**src/rtl/spi_slave_rx_if.sv**
```systemverilog
// SPI slave receiver bundle: serial pins from the SPI master plus the
// parallel word-side handshake toward the local consumer.
//   sclk, cs_n, mosi : serial inputs from the SPI master (asynchronous)
//   miso             : serial data back to the master, MSB first
//   tx_data          : word returned to the master, sampled at word start
//   rx_ack           : consumer acknowledge of the current rx_data
//   rx_data          : last complete received word
//   rx_valid         : one-clock pulse when rx_data updates
//   rx_overrun       : one-clock pulse, word completed while previous unacked
//   frame_err        : one-clock pulse, cs_n deasserted mid-word
//   busy             : high while a frame is being shifted
// modport slave is the receiver block; modport master is its environment.
interface spi_slave_rx_if #(
    parameter int WIDTH = 8
);
    logic             sclk;
    logic             cs_n;
    logic             mosi;
    logic             miso;
    logic [WIDTH-1:0] tx_data;
    logic             rx_ack;
    logic [WIDTH-1:0] rx_data;
    logic             rx_valid;
    logic             rx_overrun;
    logic             frame_err;
    logic             busy;

    modport slave (
        input  sclk, cs_n, mosi, tx_data, rx_ack,
        output miso, rx_data, rx_valid, rx_overrun, frame_err, busy
    );

    modport master (
        output sclk, cs_n, mosi, tx_data, rx_ack,
        input  miso, rx_data, rx_valid, rx_overrun, frame_err, busy
    );
endinterface

```
**src/rtl/spi_slave_rx.sv**
```systemverilog
// SPI mode-0 slave receiver/transmitter, oversampled by the system clock.
// The serial pins are synchronized into the clock domain and edge-detected;
// words of WIDTH bits are shifted in MSB first and handed to the consumer
// with a valid/ack handshake, while tx_data is shifted out on miso.
// Ports:
//   clock : system clock, rising edge (must run >= 8x sclk)
//   reset : synchronous, active-high
//   bus   : spi_slave_rx_if.slave (serial pins + word handshake)
//
// state | meaning
// ------+--------------------------------------------------------------
// IDLE  | cs_n high (or not yet freshly asserted); miso held 0
// SHIFT | frame active; sclk rises sample mosi, sclk falls advance miso
module spi_slave_rx #(
    parameter int WIDTH = 8
) (
    input  logic          clock,
    input  logic          reset,
    spi_slave_rx_if.slave bus
);
    localparam int CNT_W = $clog2(WIDTH);
    localparam logic [CNT_W-1:0] LAST_BIT = CNT_W'(WIDTH - 1);

    typedef enum logic { IDLE = 1'b0, SHIFT = 1'b1 } state_t;

    state_t           state;
    logic [CNT_W-1:0] bit_cnt;
    logic [WIDTH-2:0] rx_shift;
    logic [WIDTH-1:0] tx_shift;
    logic [WIDTH-1:0] rx_data_r;
    logic             rx_valid_r;
    logic             rx_overrun_r;
    logic             frame_err_r;
    logic             busy_r;
    logic             miso_r;
    logic             rx_pending;
    logic             reload_pending;

    logic sclk_meta, sclk_sync, sclk_prev;
    logic cs_meta, cs_sync, cs_prev;
    logic mosi_meta, mosi_sync;
    logic [1:0] sync_ready;
    logic       cs_armed;

    logic             sclk_rise, sclk_fall, cs_fall, cs_rise;
    logic [WIDTH-1:0] rx_next;

    always_ff @(posedge clock) begin
        if (reset) begin
            sclk_meta  <= 1'b0;
            sclk_sync  <= 1'b0;
            sclk_prev  <= 1'b0;
            cs_meta    <= 1'b1;
            cs_sync    <= 1'b1;
            cs_prev    <= 1'b1;
            mosi_meta  <= 1'b0;
            mosi_sync  <= 1'b0;
            sync_ready <= 2'b00;
            cs_armed   <= 1'b0;
        end else begin
            sclk_meta  <= bus.sclk;
            sclk_sync  <= sclk_meta;
            sclk_prev  <= sclk_sync;
            cs_meta    <= bus.cs_n;
            cs_sync    <= cs_meta;
            cs_prev    <= cs_sync;
            mosi_meta  <= bus.mosi;
            mosi_sync  <= mosi_meta;
            sync_ready <= {sync_ready[0], 1'b1};
            // The cs_n chain resets to 1, so a chip select held low through
            // reset would look like a falling edge. Only accept a falling
            // edge once cs_n has genuinely been seen high after the chain
            // has flushed its reset value.
            if (sync_ready[1] && cs_sync)
                cs_armed <= 1'b1;
        end
    end

    assign sclk_rise = sclk_sync & ~sclk_prev;
    assign sclk_fall = ~sclk_sync & sclk_prev;
    assign cs_fall   = cs_prev & ~cs_sync & cs_armed;
    assign cs_rise   = cs_sync & ~cs_prev;
    assign rx_next   = {rx_shift, mosi_sync};

    always_ff @(posedge clock) begin
        if (reset) begin
            state          <= IDLE;
            bit_cnt        <= '0;
            rx_shift       <= '0;
            tx_shift       <= '0;
            rx_data_r      <= '0;
            rx_valid_r     <= 1'b0;
            rx_overrun_r   <= 1'b0;
            frame_err_r    <= 1'b0;
            busy_r         <= 1'b0;
            miso_r         <= 1'b0;
            rx_pending     <= 1'b0;
            reload_pending <= 1'b0;
        end else begin
            rx_valid_r   <= 1'b0;
            rx_overrun_r <= 1'b0;
            frame_err_r  <= 1'b0;
            // A completing word later in this block overrides the clear,
            // so a coincident ack leaves the new word pending.
            if (bus.rx_ack)
                rx_pending <= 1'b0;

            case (state)
                IDLE: begin
                    busy_r         <= 1'b0;
                    miso_r         <= 1'b0;
                    reload_pending <= 1'b0;
                    if (cs_fall) begin
                        state    <= SHIFT;
                        busy_r   <= 1'b1;
                        bit_cnt  <= '0;
                        tx_shift <= bus.tx_data;
                        miso_r   <= bus.tx_data[WIDTH-1];
                    end
                end

                SHIFT: begin
                    if (cs_rise) begin
                        // Partial word is dropped; rx_data stays as it was.
                        state          <= IDLE;
                        busy_r         <= 1'b0;
                        miso_r         <= 1'b0;
                        reload_pending <= 1'b0;
                        frame_err_r    <= (bit_cnt != '0);
                        bit_cnt        <= '0;
                    end else if (sclk_rise) begin
                        rx_shift <= rx_next[WIDTH-2:0];
                        if (bit_cnt == LAST_BIT) begin
                            rx_data_r      <= rx_next;
                            rx_valid_r     <= 1'b1;
                            rx_overrun_r   <= rx_pending & ~bus.rx_ack;
                            rx_pending     <= 1'b1;
                            bit_cnt        <= '0;
                            tx_shift       <= bus.tx_data;
                            reload_pending <= 1'b1;
                        end else begin
                            bit_cnt <= bit_cnt + 1'b1;
                        end
                    end else if (sclk_fall) begin
                        // After a reload the MSB is already in tx_shift[WIDTH-1]
                        // and is presented without shifting.
                        if (reload_pending) begin
                            miso_r <= tx_shift[WIDTH-1];
                        end else begin
                            tx_shift <= {tx_shift[WIDTH-2:0], 1'b0};
                            miso_r   <= tx_shift[WIDTH-2];
                        end
                        reload_pending <= 1'b0;
                    end
                end

                default: state <= IDLE;
            endcase
        end
    end

    assign bus.miso       = miso_r;
    assign bus.rx_data    = rx_data_r;
    assign bus.rx_valid   = rx_valid_r;
    assign bus.rx_overrun = rx_overrun_r;
    assign bus.frame_err  = frame_err_r;
    assign bus.busy       = busy_r;
endmodule

```
**src/flat_wrapper.sv**
```systemverilog
// flat-port wrapper written by rule: the top's interface ports become plain ports
module spi_slave_rx_flat 
#(
    parameter int WIDTH = 8
)
  (clock, reset, bus_sclk, bus_cs_n, bus_mosi, bus_tx_data, bus_rx_ack, bus_miso, bus_rx_data, bus_rx_valid, bus_rx_overrun, bus_frame_err, bus_busy);
  spi_slave_rx_if #(.WIDTH(WIDTH)) bus_i ();
  input  logic clock;
  input  logic reset;
  input wire logic [$bits(bus_i.sclk)-1:0] bus_sclk;
  input wire logic [$bits(bus_i.cs_n)-1:0] bus_cs_n;
  input wire logic [$bits(bus_i.mosi)-1:0] bus_mosi;
  input wire logic [$bits(bus_i.tx_data)-1:0] bus_tx_data;
  input wire logic [$bits(bus_i.rx_ack)-1:0] bus_rx_ack;
  output wire logic [$bits(bus_i.miso)-1:0] bus_miso;
  output wire logic [$bits(bus_i.rx_data)-1:0] bus_rx_data;
  output wire logic [$bits(bus_i.rx_valid)-1:0] bus_rx_valid;
  output wire logic [$bits(bus_i.rx_overrun)-1:0] bus_rx_overrun;
  output wire logic [$bits(bus_i.frame_err)-1:0] bus_frame_err;
  output wire logic [$bits(bus_i.busy)-1:0] bus_busy;
  assign bus_i.sclk = bus_sclk;
  assign bus_i.cs_n = bus_cs_n;
  assign bus_i.mosi = bus_mosi;
  assign bus_i.tx_data = bus_tx_data;
  assign bus_i.rx_ack = bus_rx_ack;
  assign bus_miso = bus_i.miso;
  assign bus_rx_data = bus_i.rx_data;
  assign bus_rx_valid = bus_i.rx_valid;
  assign bus_rx_overrun = bus_i.rx_overrun;
  assign bus_frame_err = bus_i.frame_err;
  assign bus_busy = bus_i.busy;
  spi_slave_rx #(.WIDTH(WIDTH)) u_core (.clock(clock), .reset(reset), .bus(bus_i));
endmodule
```
**config.mk**
```make
export PLATFORM = ihp-sg13g2
export DESIGN_NAME = spi_slave_rx_flat
export DESIGN_NICKNAME = d
export VERILOG_FILES = /design/src/rtl/spi_slave_rx_if.sv /design/src/rtl/spi_slave_rx.sv /design/src/flat_wrapper.sv
export SDC_FILE = /design/constraint.sdc
export NUM_CORES = 1
export LEC_CHECK = 0
export ABC_AREA = 1
export ABC_CLOCK_PERIOD_IN_PS = 1400
export BUFFER_PORTS_ARGS = -buffer_cell sg13g2_buf_2
export CAP_MARGIN = 15
export CORE_MARGIN = 35
export CORE_UTILIZATION = 30
export CTS_CLUSTER_SIZE = 8
export DETAILED_ROUTE_END_ITERATION = 6
export SYNTH_ARGS = -nofsm -noshare
export SYNTH_HDL_FRONTEND = slang
export SYNTH_SLANG_ARGS = --single-unit
export TNS_END_PERCENT = 30
```
**constraint.sdc**
```tcl
create_clock -name clock -period 1.4 [get_ports clock]
set_input_delay 0.28 -clock clock [delete_from_list [all_inputs] [get_ports clock]]
set_output_delay 0.28 -clock clock [all_outputs]
set_load 0.02 [all_outputs]
```
==> impl_results.md, run 1 <==
* FP Rows at 28
* Worst skew pair latency at roughly 230 ps
* Worst-path clk slew at 40 ps
* Final Skew at approximately 4.9 ps
* Tap Cells at 0
* Leak at about 470 nW
* Sw power at 0.000339 W
* Cell taking the most area after synthesis: dfrbpq_1
* Top-area cell type share of the netlist area at 0.592
* Critical path launch point type: flop
* Int Pwr at 0.00203 W
* Yosys reg bits at 45
* Final nets at between 300 and 400
* Routed via count at around 1,500
* Final Wtd Congestion at about 0.50
* Fin Hold WS at between 150 and 200 ps
* Reg-to-Reg End: u_core.tx_shift[7]
* Yosys Warn Count at 1
* Setup Crit Path Kind: flop to flop
* Slew Limit Fails at 0
* Post-route ant nets at 0
* Max rail drop VDD at 3.76 mV
* Routed wl Metal3 at 3060 um
* Status: finished clean
* GRT overflow at 0
* Clock network fraction of total power at 0.220
* Main synth FF type: dfrbpq_1
* Sw frac at 0.143
* Final Core Density at 0.374
* CORE AREA at roughly 12,000 um2
* Starting Density at 0.316
* Layout overhead on the synthesized area at 18.4%
* Largest net degree at the start of global routing at 9
* Post-DP HPWL at around 4600 um
* Global-route wire length before repair at 9530 um
* Vias in the first global route at between 1,500 and 2,000
* Post-route DRC at 0
* Synth unique cells at 21
* Mean Syn Cell Area at about 16 um2
* Final wirelength at 5890 um
* Die height at 181 um
* Iter 0 DRT Violations at 39
* Die ar. at 32,900 um2
* Rel. slew slack at 0.888
* Cts-stage hold buffer count at 0
* MaxCap Viol Count at 0
* List of most frequent post-synthesis cells: dfrbpq_1 (45), nand2_1 (38), inv_1 (30)
* Final Hold Viols at 0
* WL Metal2 at roughly 2800 um
* Post-CTS Resized at 0
* Worst path top cell family by delay: simple AND/OR/NAND/NOR gates
* RSZ-0062 raised after global routing: no
* Number of iterations in the first detailed-routing pass at 4
* Root buf cell: buf_4
* Slowest CP cell: nand3_1
* TritonCTS clock tree: built
* WP data required at roughly 1500 ps
* Synthesized instance count at 231
* CTS Buf Count at 9
* Fillcell total at ~800
* Worst Path Buf+Inv at 1
* Min Tclk post-route at 1110 ps
* R2R Setup Slk at between 200 and 300 ps
* Fmax at around 0.90 GHz
* Clock sink count at 45
* Endpoints failing setup at 0
* Max FO, Critical Path at 7
* PD cells at 537 nW/um2
* Min-Delay Endpoint: u_core.mosi_meta
* Register area share after synthesis at 0.592
* Hold_sp: bus_mosi
* Max-fanout violation count at 0
* Share of cells above drive strength 1 at 0.139
* Multi-input combinational cell area at about 1300 um2
* Logic pwr share at 0.037
* Avg WL per Cell at ~19 um
* Crit path cell chain: inv_4, nand3_1, nand2_2, nand3_1, nand2_1, nand2_1, nor2b_1
* Worst Max-Slew Pin Slew at around 280 ps
* Port buffer count at 26
* Synthesized cell area at about 3700 um2
* Synth area leaders: dfrbpq_1 (59%), nand2_1 (7.4%), a21oi_1 (7.1%)
* Register Area at about 2200 um2
* Reg-to-reg startpoint: u_core.cs_sync
* CP Depth at 7
* Reg power frac at 0.743
* CP peak stage delay at ~270 ps
* Metal4 WL at between 10 and 15 um
* Setup TNS at 0 ps
* Most common cell in the netlist: dfrbpq_1
* Total GRT Usage at 0.0255
* Diodes inserted at 0
* Final period util at 0.795
* Worst endpoint data arrival time at approximately 1200 ps
* Number of vias per cell at around 4.8
* Initial antenna violation count at 0
* FF-to-FF path depth at 7
* Worst setup EP type: flop
* Worst Hold Class: input pin to flop
* Die X at ~180 um
* Setup bufs post-CTS at 0
* Boundary Pins at 27
* Hold path depth at 2
* CTS H-tree depth at 3
* CTS max path bufs at 2
==> placed cells by master (no fill, tap or decap) <==
| master | count |
|---|---|
| nor2_2 | 1 |
| a21oi_1 | 29 |
| nor2b_1 | 14 |
| buf_4 | 9 |
| a22oi_1 | 2 |
| tiehi | 45 |
| buf_1 | 10 |
| nor2b_2 | 1 |
| nand2_2 | 6 |
| inv_1 | 33 |
| buf_2 | 26 |
| nand3_1 | 9 |
| nand2_1 | 38 |
| dfrbpq_1 | 45 |
| nor4_1 | 1 |
| nor2_1 | 20 |
| nor3_1 | 3 |
| inv_4 | 1 |
| nand2b_1 | 3 |
| o21ai_1 | 20 |
==> metal layers <==
| layer | global-route usage | vias up | part of all wire |
|---|---|---|---|
| Metal1 | - | 896 | - |
| Metal2 | 0.0515 | 612 | 0.48 |
| Metal3 | 0.0501 | 4 | 0.52 |
| Metal4 | 0 | 0 | 0.0020 |
| Metal5 | 0 | - | 0 |
==> registers in the layout, summed over array words and instances (netlist names), 2 cells and up <==
signal and cells:
u_core.bus.rx_data 8, u_core.tx_shift 8, u_core.rx_shift 7, u_core.bit_cnt 3
u_core.sync_ready 2
==> final cells by class <==
type / instances / share of cell area
Inverter: 31 / 0.0395
Sequential cell: 45 / 0.500
Multi-Input combinational cell: 147 / 0.283
Timing Repair Buffer: 36 / 0.0699
Clock buffer: 9 / 0.0296
Clock inverter: 3 / 0.00370
Tie cell: 45 / 0.0740
==> kinds of logic (layout without fill, tap and decap cells) <==
logic type | count (synthesis) | count (layout) | synth area share
AND/OR/NAND/NOR | 96 | 96 | 0.210
other | 1 | 45 | 0.00195
AO/OA/AOI/OAI | 51 | 51 | 0.125
buffers and inverters | 38 | 79 | 0.0711
flip-flops | 45 | 45 | 0.592
==> stage by stage <==
step | cells | worst slack [ps] | power [W] | area [um2]
after floorplan | 275 | 488 | 0.00184 | 4050
after global placement | 304 | 286 | 0.00187 | 4260
after detailed placement | 304 | 282 | 0.00187 | 4260
after CTS | 316 | 280 | 0.00239 | 4410
after global routing | 316 | 165 | 0.00246 | 4410
final | 316 | 286 | 0.00237 | 4410
==> power groups by stage <==
| stage | registers, W | clock network, W | logic [W] |
|---|---|---|---|
| CTS | 0.00176 | 0.000548 | 0.0000861 |
| global route | 0.00176 | 0.000599 | 0.000100 |
| global placement | 0.00178 | 0 | 0.0000855 |
| floorplan | 0.00178 | 0 | 0.0000613 |
| detailed placement | 0.00178 | 0 | 0.0000860 |
| finish | 0.00176 | 0.000522 | 0.0000866 |
==> worst max path at each step <==
| stage | slack (ps) | end | from |
|---|---|---|---|
| floorplan | 490 | u_core.bus.rx_data[0] | u_core.cs_sync |
| global placement | 290 | u_core.bus.rx_data[0] | reset |
| detailed placement | 280 | u_core.bus.rx_data[0] | reset |
| CTS | 280 | u_core.bus.rx_data[1] | u_core.cs_sync |
| global route | 160 | u_core.tx_shift[6] | u_core.cs_sync |
| finish | 290 | u_core.tx_shift[7] | u_core.cs_sync |
Power figures use the tool's default switching activity.
==> run 2: changes to the inputs <==
- ABC_CLOCK_PERIOD_IN_PS: 1400 -> 1100
- clock period: 1.4 -> 1.1 ns (I/O delays scaled with it)
==> run 2 against run 1 <==
Critical path depth fell by 2. Maximum frequency is 10% higher. Combinational power grew 32%. Clock-buffer cell count unchanged. Non-clock buffer count rose by 8. Final cell count is 2.5% higher. First-iteration DRC count rose by 31%. Total power up 27%. Via count up 6.2%. Hold slack lost 68 ps. Register-to-register slack worse by 200 ps. Clock skew rose by 1.5 ps.
==> impl_results.md, run 2 (synthesis gave the netlist of run 1 again) <==
* TritonCTS clock tree: built (unchanged)
* CTS max path bufs at 2 (unchanged)
* Setup Crit Path Kind: flop to flop (unchanged)
* Number of vias per cell at 4.95 (was 4.78)
* Starting Density at 0.316 (unchanged)
* Diodes inserted at 0 (unchanged)
* Total GRT Usage at 0.0258 (was 0.0255)
* Share of cells above drive strength 1 at 0.160 (was 0.139)
* Number of iterations in the first detailed-routing pass at 4 (unchanged)
* Worst endpoint data arrival time at 1120 ps (was 1220 ps)
* R2R Setup Slk at 90 ps (was 290 ps)
* Reg-to-reg startpoint: u_core.bit_cnt[0] (was u_core.cs_sync)
* Final Core Density at 0.380 (was 0.374)
* Post-DP HPWL at 4820 um (was 4610 um)
* Worst setup path end: u_core.bus.rx_data[0] (was u_core.tx_shift[7])
* FP Rows at 28 (unchanged)
* Worst skew pair latency at 240 ps (was 230 ps)
* Worst setup EP type: flop (unchanged)
* Final nets at 337 (was 329)
* Final Wtd Congestion at 0.506 (was 0.503)
* Max FO, Critical Path at 6 (was 7)
* Die ar. at 32,900 um2 (unchanged)
* Root buf cell: buf_4 (unchanged)
* Post-route DRC at 0 (unchanged)
* Routed wl Metal3 at 3000 um (was 3060 um)
* Setup bufs post-CTS at 0 (unchanged)
* Cts-stage hold buffer count at 0 (unchanged)
* Final Hold Viols at 0 (unchanged)
* Multi-input combinational cell area at 1250 um2 (unchanged)
* Hold_sp: bus_mosi (unchanged)
* Worst-path clk slew at 40 ps (about the same)
* Tap Cells at 0 (unchanged)
* CP Depth at 5 (was 7)
* Register Area at 2200 um2 (unchanged)
* Worst Setup SP: u_core.bit_cnt[0] (was u_core.cs_sync)
* Port buffer count at 26 (unchanged)
* Final Cell Area at 4480 um2 (was 4410 um2)
* Worst Max-Slew Pin Slew at 186 ps (was 281 ps)
* Cell Area, Placed at 4330 um2 (was 4260 um2)
* Min Tclk post-route at 1010 ps (was 1110 ps)
* CTS Buf Count at 9 (unchanged)
* Metal4 WL at 70 um (was 12 um)
* Final period util at 0.918 (was 0.795)
* Vias in the first global route at 1,602 (was 1,610)
* Largest net degree at the start of global routing at 9 (unchanged)
* Worst Hold Class: input pin to flop (unchanged)
* CORE AREA at 11,800 um2 (unchanged)
* Commonest non-fill, non-tap cells in the layout: dfrbpq_1 (45), tiehi (45), nand2_1 (38) (unchanged)
* CTS H-tree depth at 3 (unchanged)
* Die X at 181 um (unchanged)
* Status: finished clean (unchanged)
* Boundary Pins at 27 (unchanged)
* Slew Limit Fails at 0 (unchanged)
* Fillcell total at 794 (was 799)
* Worst Path Buf+Inv at 1 (unchanged)
* Post-CTS Resized at 0 (unchanged)
* Layout overhead on the synthesized area at 20.3% (was 18.4%)
* Global-route wire length before repair at 9440 um (was 9530 um)
* Max rail drop VDD at 5.63 mV (was 3.76 mV)
* Max-fanout violation count at 0 (unchanged)
* Final Skew at 6.47 ps (was 4.95 ps)
* WP data required at 1210 ps (was 1510 ps)
* Slowest CP cell: dfrbpq_1 (was nand3_1)
* Rel. slew slack at 0.926 (was 0.888)
* FF-to-FF path depth at 5 (was 7)
* PD cells at 673 nW/um2 (was 537 nW/um2)
* WL Metal2 at 3100 um (was 2830 um)
* Reg-to-Reg End: u_core.bus.rx_data[0] (was u_core.tx_shift[7])
* Leak at 463 nW (was 468 nW)
* Fmax at 0.990 GHz (was 0.898 GHz)
* Crit path cell chain: nand2_1, nor2b_1, nand3_1, buf_1, o21ai_1 (was inv_4, nand3_1, nand2_2, nand3_1, nand2_1, nand2_1, nor2b_1)
* Final wirelength at 6170 um (was 5890 um)
* MaxCap Viol Count at 0 (unchanged)
* Die height at 181 um (unchanged)
* Place WS at 54.4 ps (was 282 ps)
* Clock sink count at 45 (unchanged)
* Routed via count at 1,605 (was 1,512)
* Avg WL per Cell at 19.0 um (was 18.7 um)
* CP peak stage delay at 240 ps (was 270 ps)
* Iter 0 DRT Violations at 51 (was 39)
* Highest routed layer: Metal4 (unchanged)
* Final worst slack at 89.8 ps (was 286 ps)
* Critical path launch point type: flop (unchanged)
* Post-route ant nets at 0 (unchanged)
* GRT overflow at 0 (unchanged)
* Endpoints failing setup at 0 (unchanged)
* Initial antenna violation count at 0 (unchanged)
* Worst path top cell family by delay: simple AND/OR/NAND/NOR gates (unchanged)
run 2: changes by cell type in the layout (fill, tap and decap cells not counted), sizes merged:
cell and delta:
buf +8
run 2: area by class of cell:
type	count	area share
Clock inverter	3	0.00364
Clock buffer	9	0.0291
Timing Repair Buffer	44	0.0850
Sequential cell	45	0.492
Multi-Input combinational cell	147	0.279
Tie cell	45	0.0728
Inverter	31	0.0389
run 2: power by group:
part           internal (W)  total, W  switching (W)
Combinational     0.0000443  0.000114      0.0000693
Clock              0.000308  0.000664       0.000355
Sequential          0.00223   0.00224     0.00000912
run 2: worst min path at each step:
stage,endpoint,slack [ps],depth (start not counted)
floorplan,u_core.mosi_sync,250,1
detailed placement,u_core.sclk_sync,250,1
finish,u_core.mosi_meta,130,2
global route,u_core.sclk_meta,110,2
global placement,u_core.sync_ready[1],250,1
CTS,u_core.sclk_meta,120,2
run 2: metal layers:
layer,vias up,GRT usage
Metal5,-,0
Metal2,674,0.0576
Metal1,913,-
Metal4,0,0
Metal3,18,0.0463
run 2: through the flow:
stage | hold slack [ps] | total power [W] | instances | setup TNS [ps]
after floorplan | 246 | 0.00234 | 275 | 0
after global placement | 248 | 0.00238 | 312 | 0
after detailed placement | 251 | 0.00238 | 312 | 0
after CTS | 119 | 0.00305 | 324 | 0
after global routing | 106 | 0.00312 | 324 | -6.98
final | 131 | 0.00302 | 324 | 0
==> run 3: changes to the inputs <==
- REMOVE_ABC_BUFFERS: unset -> 1
==> run 3 against run 2 <==
Register-to-register slack hardly changed. Utilization is 0.57 points higher. Total power hardly changed. Combinational power is 4% higher. Sequential share of layout area is 0.73 points lower. Maximum frequency is 0.91% higher. Final cell count is 0.93% higher. Sequential cell count stayed put. First-iteration DRC count is 33% higher. Clock skew is 3.0 ps lower. Global-route usage is 0.070 points higher. Largest cell class unchanged. Largest power group unchanged.
==> impl_results.md, run 3 (synthesis gave the netlist of run 1 again) <==
* Status: finished clean (unchanged)
* Final Hold Viols at 0 (unchanged)
* Sw power at 0.000426 W (was 0.000434 W)
* Total GRT Usage at 0.0265 (was 0.0258)
* GRT overflow at 0 (unchanged)
* RSZ-0062 raised after global routing: no
* Number of iterations in the first detailed-routing pass at 4 (unchanged)
* CTS Buf Count at 9 (unchanged)
* Tap Cells at 0 (unchanged)
* Critical Path Most Common Cell: nand2_1
* Max rail drop VDD at 12.8 mV (was 5.63 mV)
* Non-filler cells, final at 327 (was 324)
* Commonest non-fill, non-tap cells in the layout: dfrbpq_1 (45), tiehi (45), nand2_1 (38) (unchanged)
* Root buf cell: buf_4 (unchanged)
* CORE AREA at 11,800 um2 (unchanged)
* MaxCap Viol Count at 0 (unchanged)
* Die ar. at 32,900 um2 (unchanged)
* Layout overhead on the synthesized area at 22.1% (was 20.3%)
* Final nets at 340 (was 337)
* Fmax at 0.999 GHz (was 0.990 GHz)
* Global-route wire length before repair at 9790 um (was 9440 um)
* Worst Max-Slew Pin Slew at 194 ps (was 186 ps)
* Endpoints failing setup at 0 (unchanged)
* Worst Hold Class: input pin to flop (unchanged)
* Critical path launch point type: flop (unchanged)
* Placed Cells incl. Taps at 310 (was 312)
* Vias in the first global route at 1,560 (was 1,602)
* Iter 0 DRT Violations at 68 (was 51)
* Routed via count at 1,568 (was 1,605)
* Worst endpoint data arrival time at 1110 ps (was 1120 ps)
* Port buffer count at 26 (unchanged)
* Setup Crit Path Kind: flop to flop (unchanged)
* CP peak stage delay at 250 ps (was 240 ps)
* Slowest CP cell: dfrbpq_1 (unchanged)
* Crit path cell chain: inv_1, a21oi_1, buf_1, a22oi_1, nand2_1, nand2_1, nor2_1 (was nand2_1, nor2b_1, nand3_1, buf_1, o21ai_1)
* Diodes inserted at 0 (unchanged)
* Starting Density at 0.316 (unchanged)
* Worst Setup SP: u_core.state (was u_core.bit_cnt[0])
* Worst-path clk slew at 40 ps (about the same)
* Min Tclk post-route at 1000 ps (was 1010 ps)
* Die X at 181 um (unchanged)
* PD cells at 663 nW/um2 (was 673 nW/um2)
* Worst setup EP type: flop (unchanged)
* Avg WL per Cell at 19.1 um (was 19.0 um)
* Routed wl Metal3 at 2500 um (was 3000 um)
* Die height at 181 um (unchanged)
* Max FO, Critical Path at 6 (unchanged)
* Post-route DRC at 0 (unchanged)
* CTS H-tree depth at 3 (unchanged)
* Post-route ant nets at 0 (unchanged)
* Boundary Pins at 27 (unchanged)
* Rel. slew slack at 0.923 (was 0.926)
* Number of vias per cell at 4.80 (was 4.95)
* Sw frac at 0.141 (was 0.144)
* Metal4 WL at 97 um (was 70 um)
* Reg power frac at 0.743 (was 0.742)
* Share of cells above drive strength 1 at 0.159 (was 0.160)
* Final Skew at 3.52 ps (was 6.47 ps)
* WL Metal2 at 3640 um (was 3100 um)
* TritonCTS clock tree: built (unchanged)
* Clock network fraction of total power at 0.218 (was 0.220)
* Final wirelength at 6230 um (was 6170 um)
* Leak at 463 nW (about the same)
* Logic pwr share at 0.039 (was 0.038)
* WP data required at 1200 ps (was 1210 ps)
* CTS max path bufs at 2 (unchanged)
* Post-DP HPWL at 4880 um (was 4820 um)
* Worst Path Buf+Inv at 2 (was 1)
* Cts-stage hold buffer count at 0 (unchanged)
* Hold_sp: bus_sclk (was bus_mosi)
* Largest net degree at the start of global routing at 9 (unchanged)
* Int Pwr at 0.00259 W (was 0.00258 W)
* Slew Limit Fails at 0 (unchanged)
* Fillcell total at 776 (was 794)
* FP Rows at 28 (unchanged)
* Max-fanout violation count at 0 (unchanged)
* Worst path top cell family by delay: flip-flops (was simple AND/OR/NAND/NOR gates)
* Final Wtd Congestion at 0.498 (was 0.506)
* Initial antenna violation count at 0 (unchanged)
* Worst skew pair latency at 230 ps (was 240 ps)
* Setup TNS at 0 ps (unchanged)
* Final period util at 0.910 (was 0.918)
* Reg-to-reg startpoint: u_core.state (was u_core.bit_cnt[0])
* Clock sink count at 45 (unchanged)
## run 3: cell types whose count changed in the layout (fill, tap and decap cells not counted), sizes merged
cell / change
buf: +3
## run 3: stage by stage
stage / instance area [um2] / hold WS [ps] / util / setup WS [ps] / total power (W)
2_1_floorplan: 3960 / 243 / - / 93.7 / 0.00234
3_3_place_gp: 4350 / 248 / 0.369 / 126 / 0.00238
3_5_place_dp: 4350 / 249 / 0.369 / 94.5 / 0.00238
4_1_cts: 4500 / 118 / 0.382 / 75.4 / 0.00305
5_1_grt: 4550 / 109 / 0.386 / 22.3 / 0.00313
6_report: 4550 / 134 / 0.386 / 98.8 / 0.00302
## run 3: power groups by stage
stage	clock network, W	logic (W)	registers (W)
CTS	0.000696	0.000118	0.00224
finish	0.000657	0.000119	0.00224
global placement	0	0.000116	0.00227
floorplan	0	0.0000708	0.00227
global route	0.000756	0.000136	0.00224
detailed placement	0	0.000118	0.00227
## run 3: layout make-up
type	count	area (um2)	share of cell area
tie	45	327	0.0718
clock buffer	9	131	0.0287
sequential	45	2200	0.484
multi-input combinational	147	1250	0.275
timing repair buffer	47	448	0.0985
clock inverter	3	16.3	0.00359
inverter	31	174	0.0383
## run 3: metal layers
metal,up-vias,part of all wire,global-route usage
Metal1,913,-,-
Metal2,637,0.58,0.0679
Metal3,18,0.40,0.0407
Metal4,0,0.016,0
Metal5,-,0,0
## run 3: path summary, 6_finish.rpt
kind	slack (ps)	cells past startpoint	to
max	100	7	u_core.bit_cnt[2]
min reg2reg	260	1	u_core.mosi_sync
max reg2reg	100	7	u_core.bit_cnt[2]
min	130	2	u_core.sclk_meta
## run 3: what timing repair did
action | CTS | global route
setup buffers | 0 | 5
resized for setup | 0 | 1
setup endpoints to repair | 0 | 6
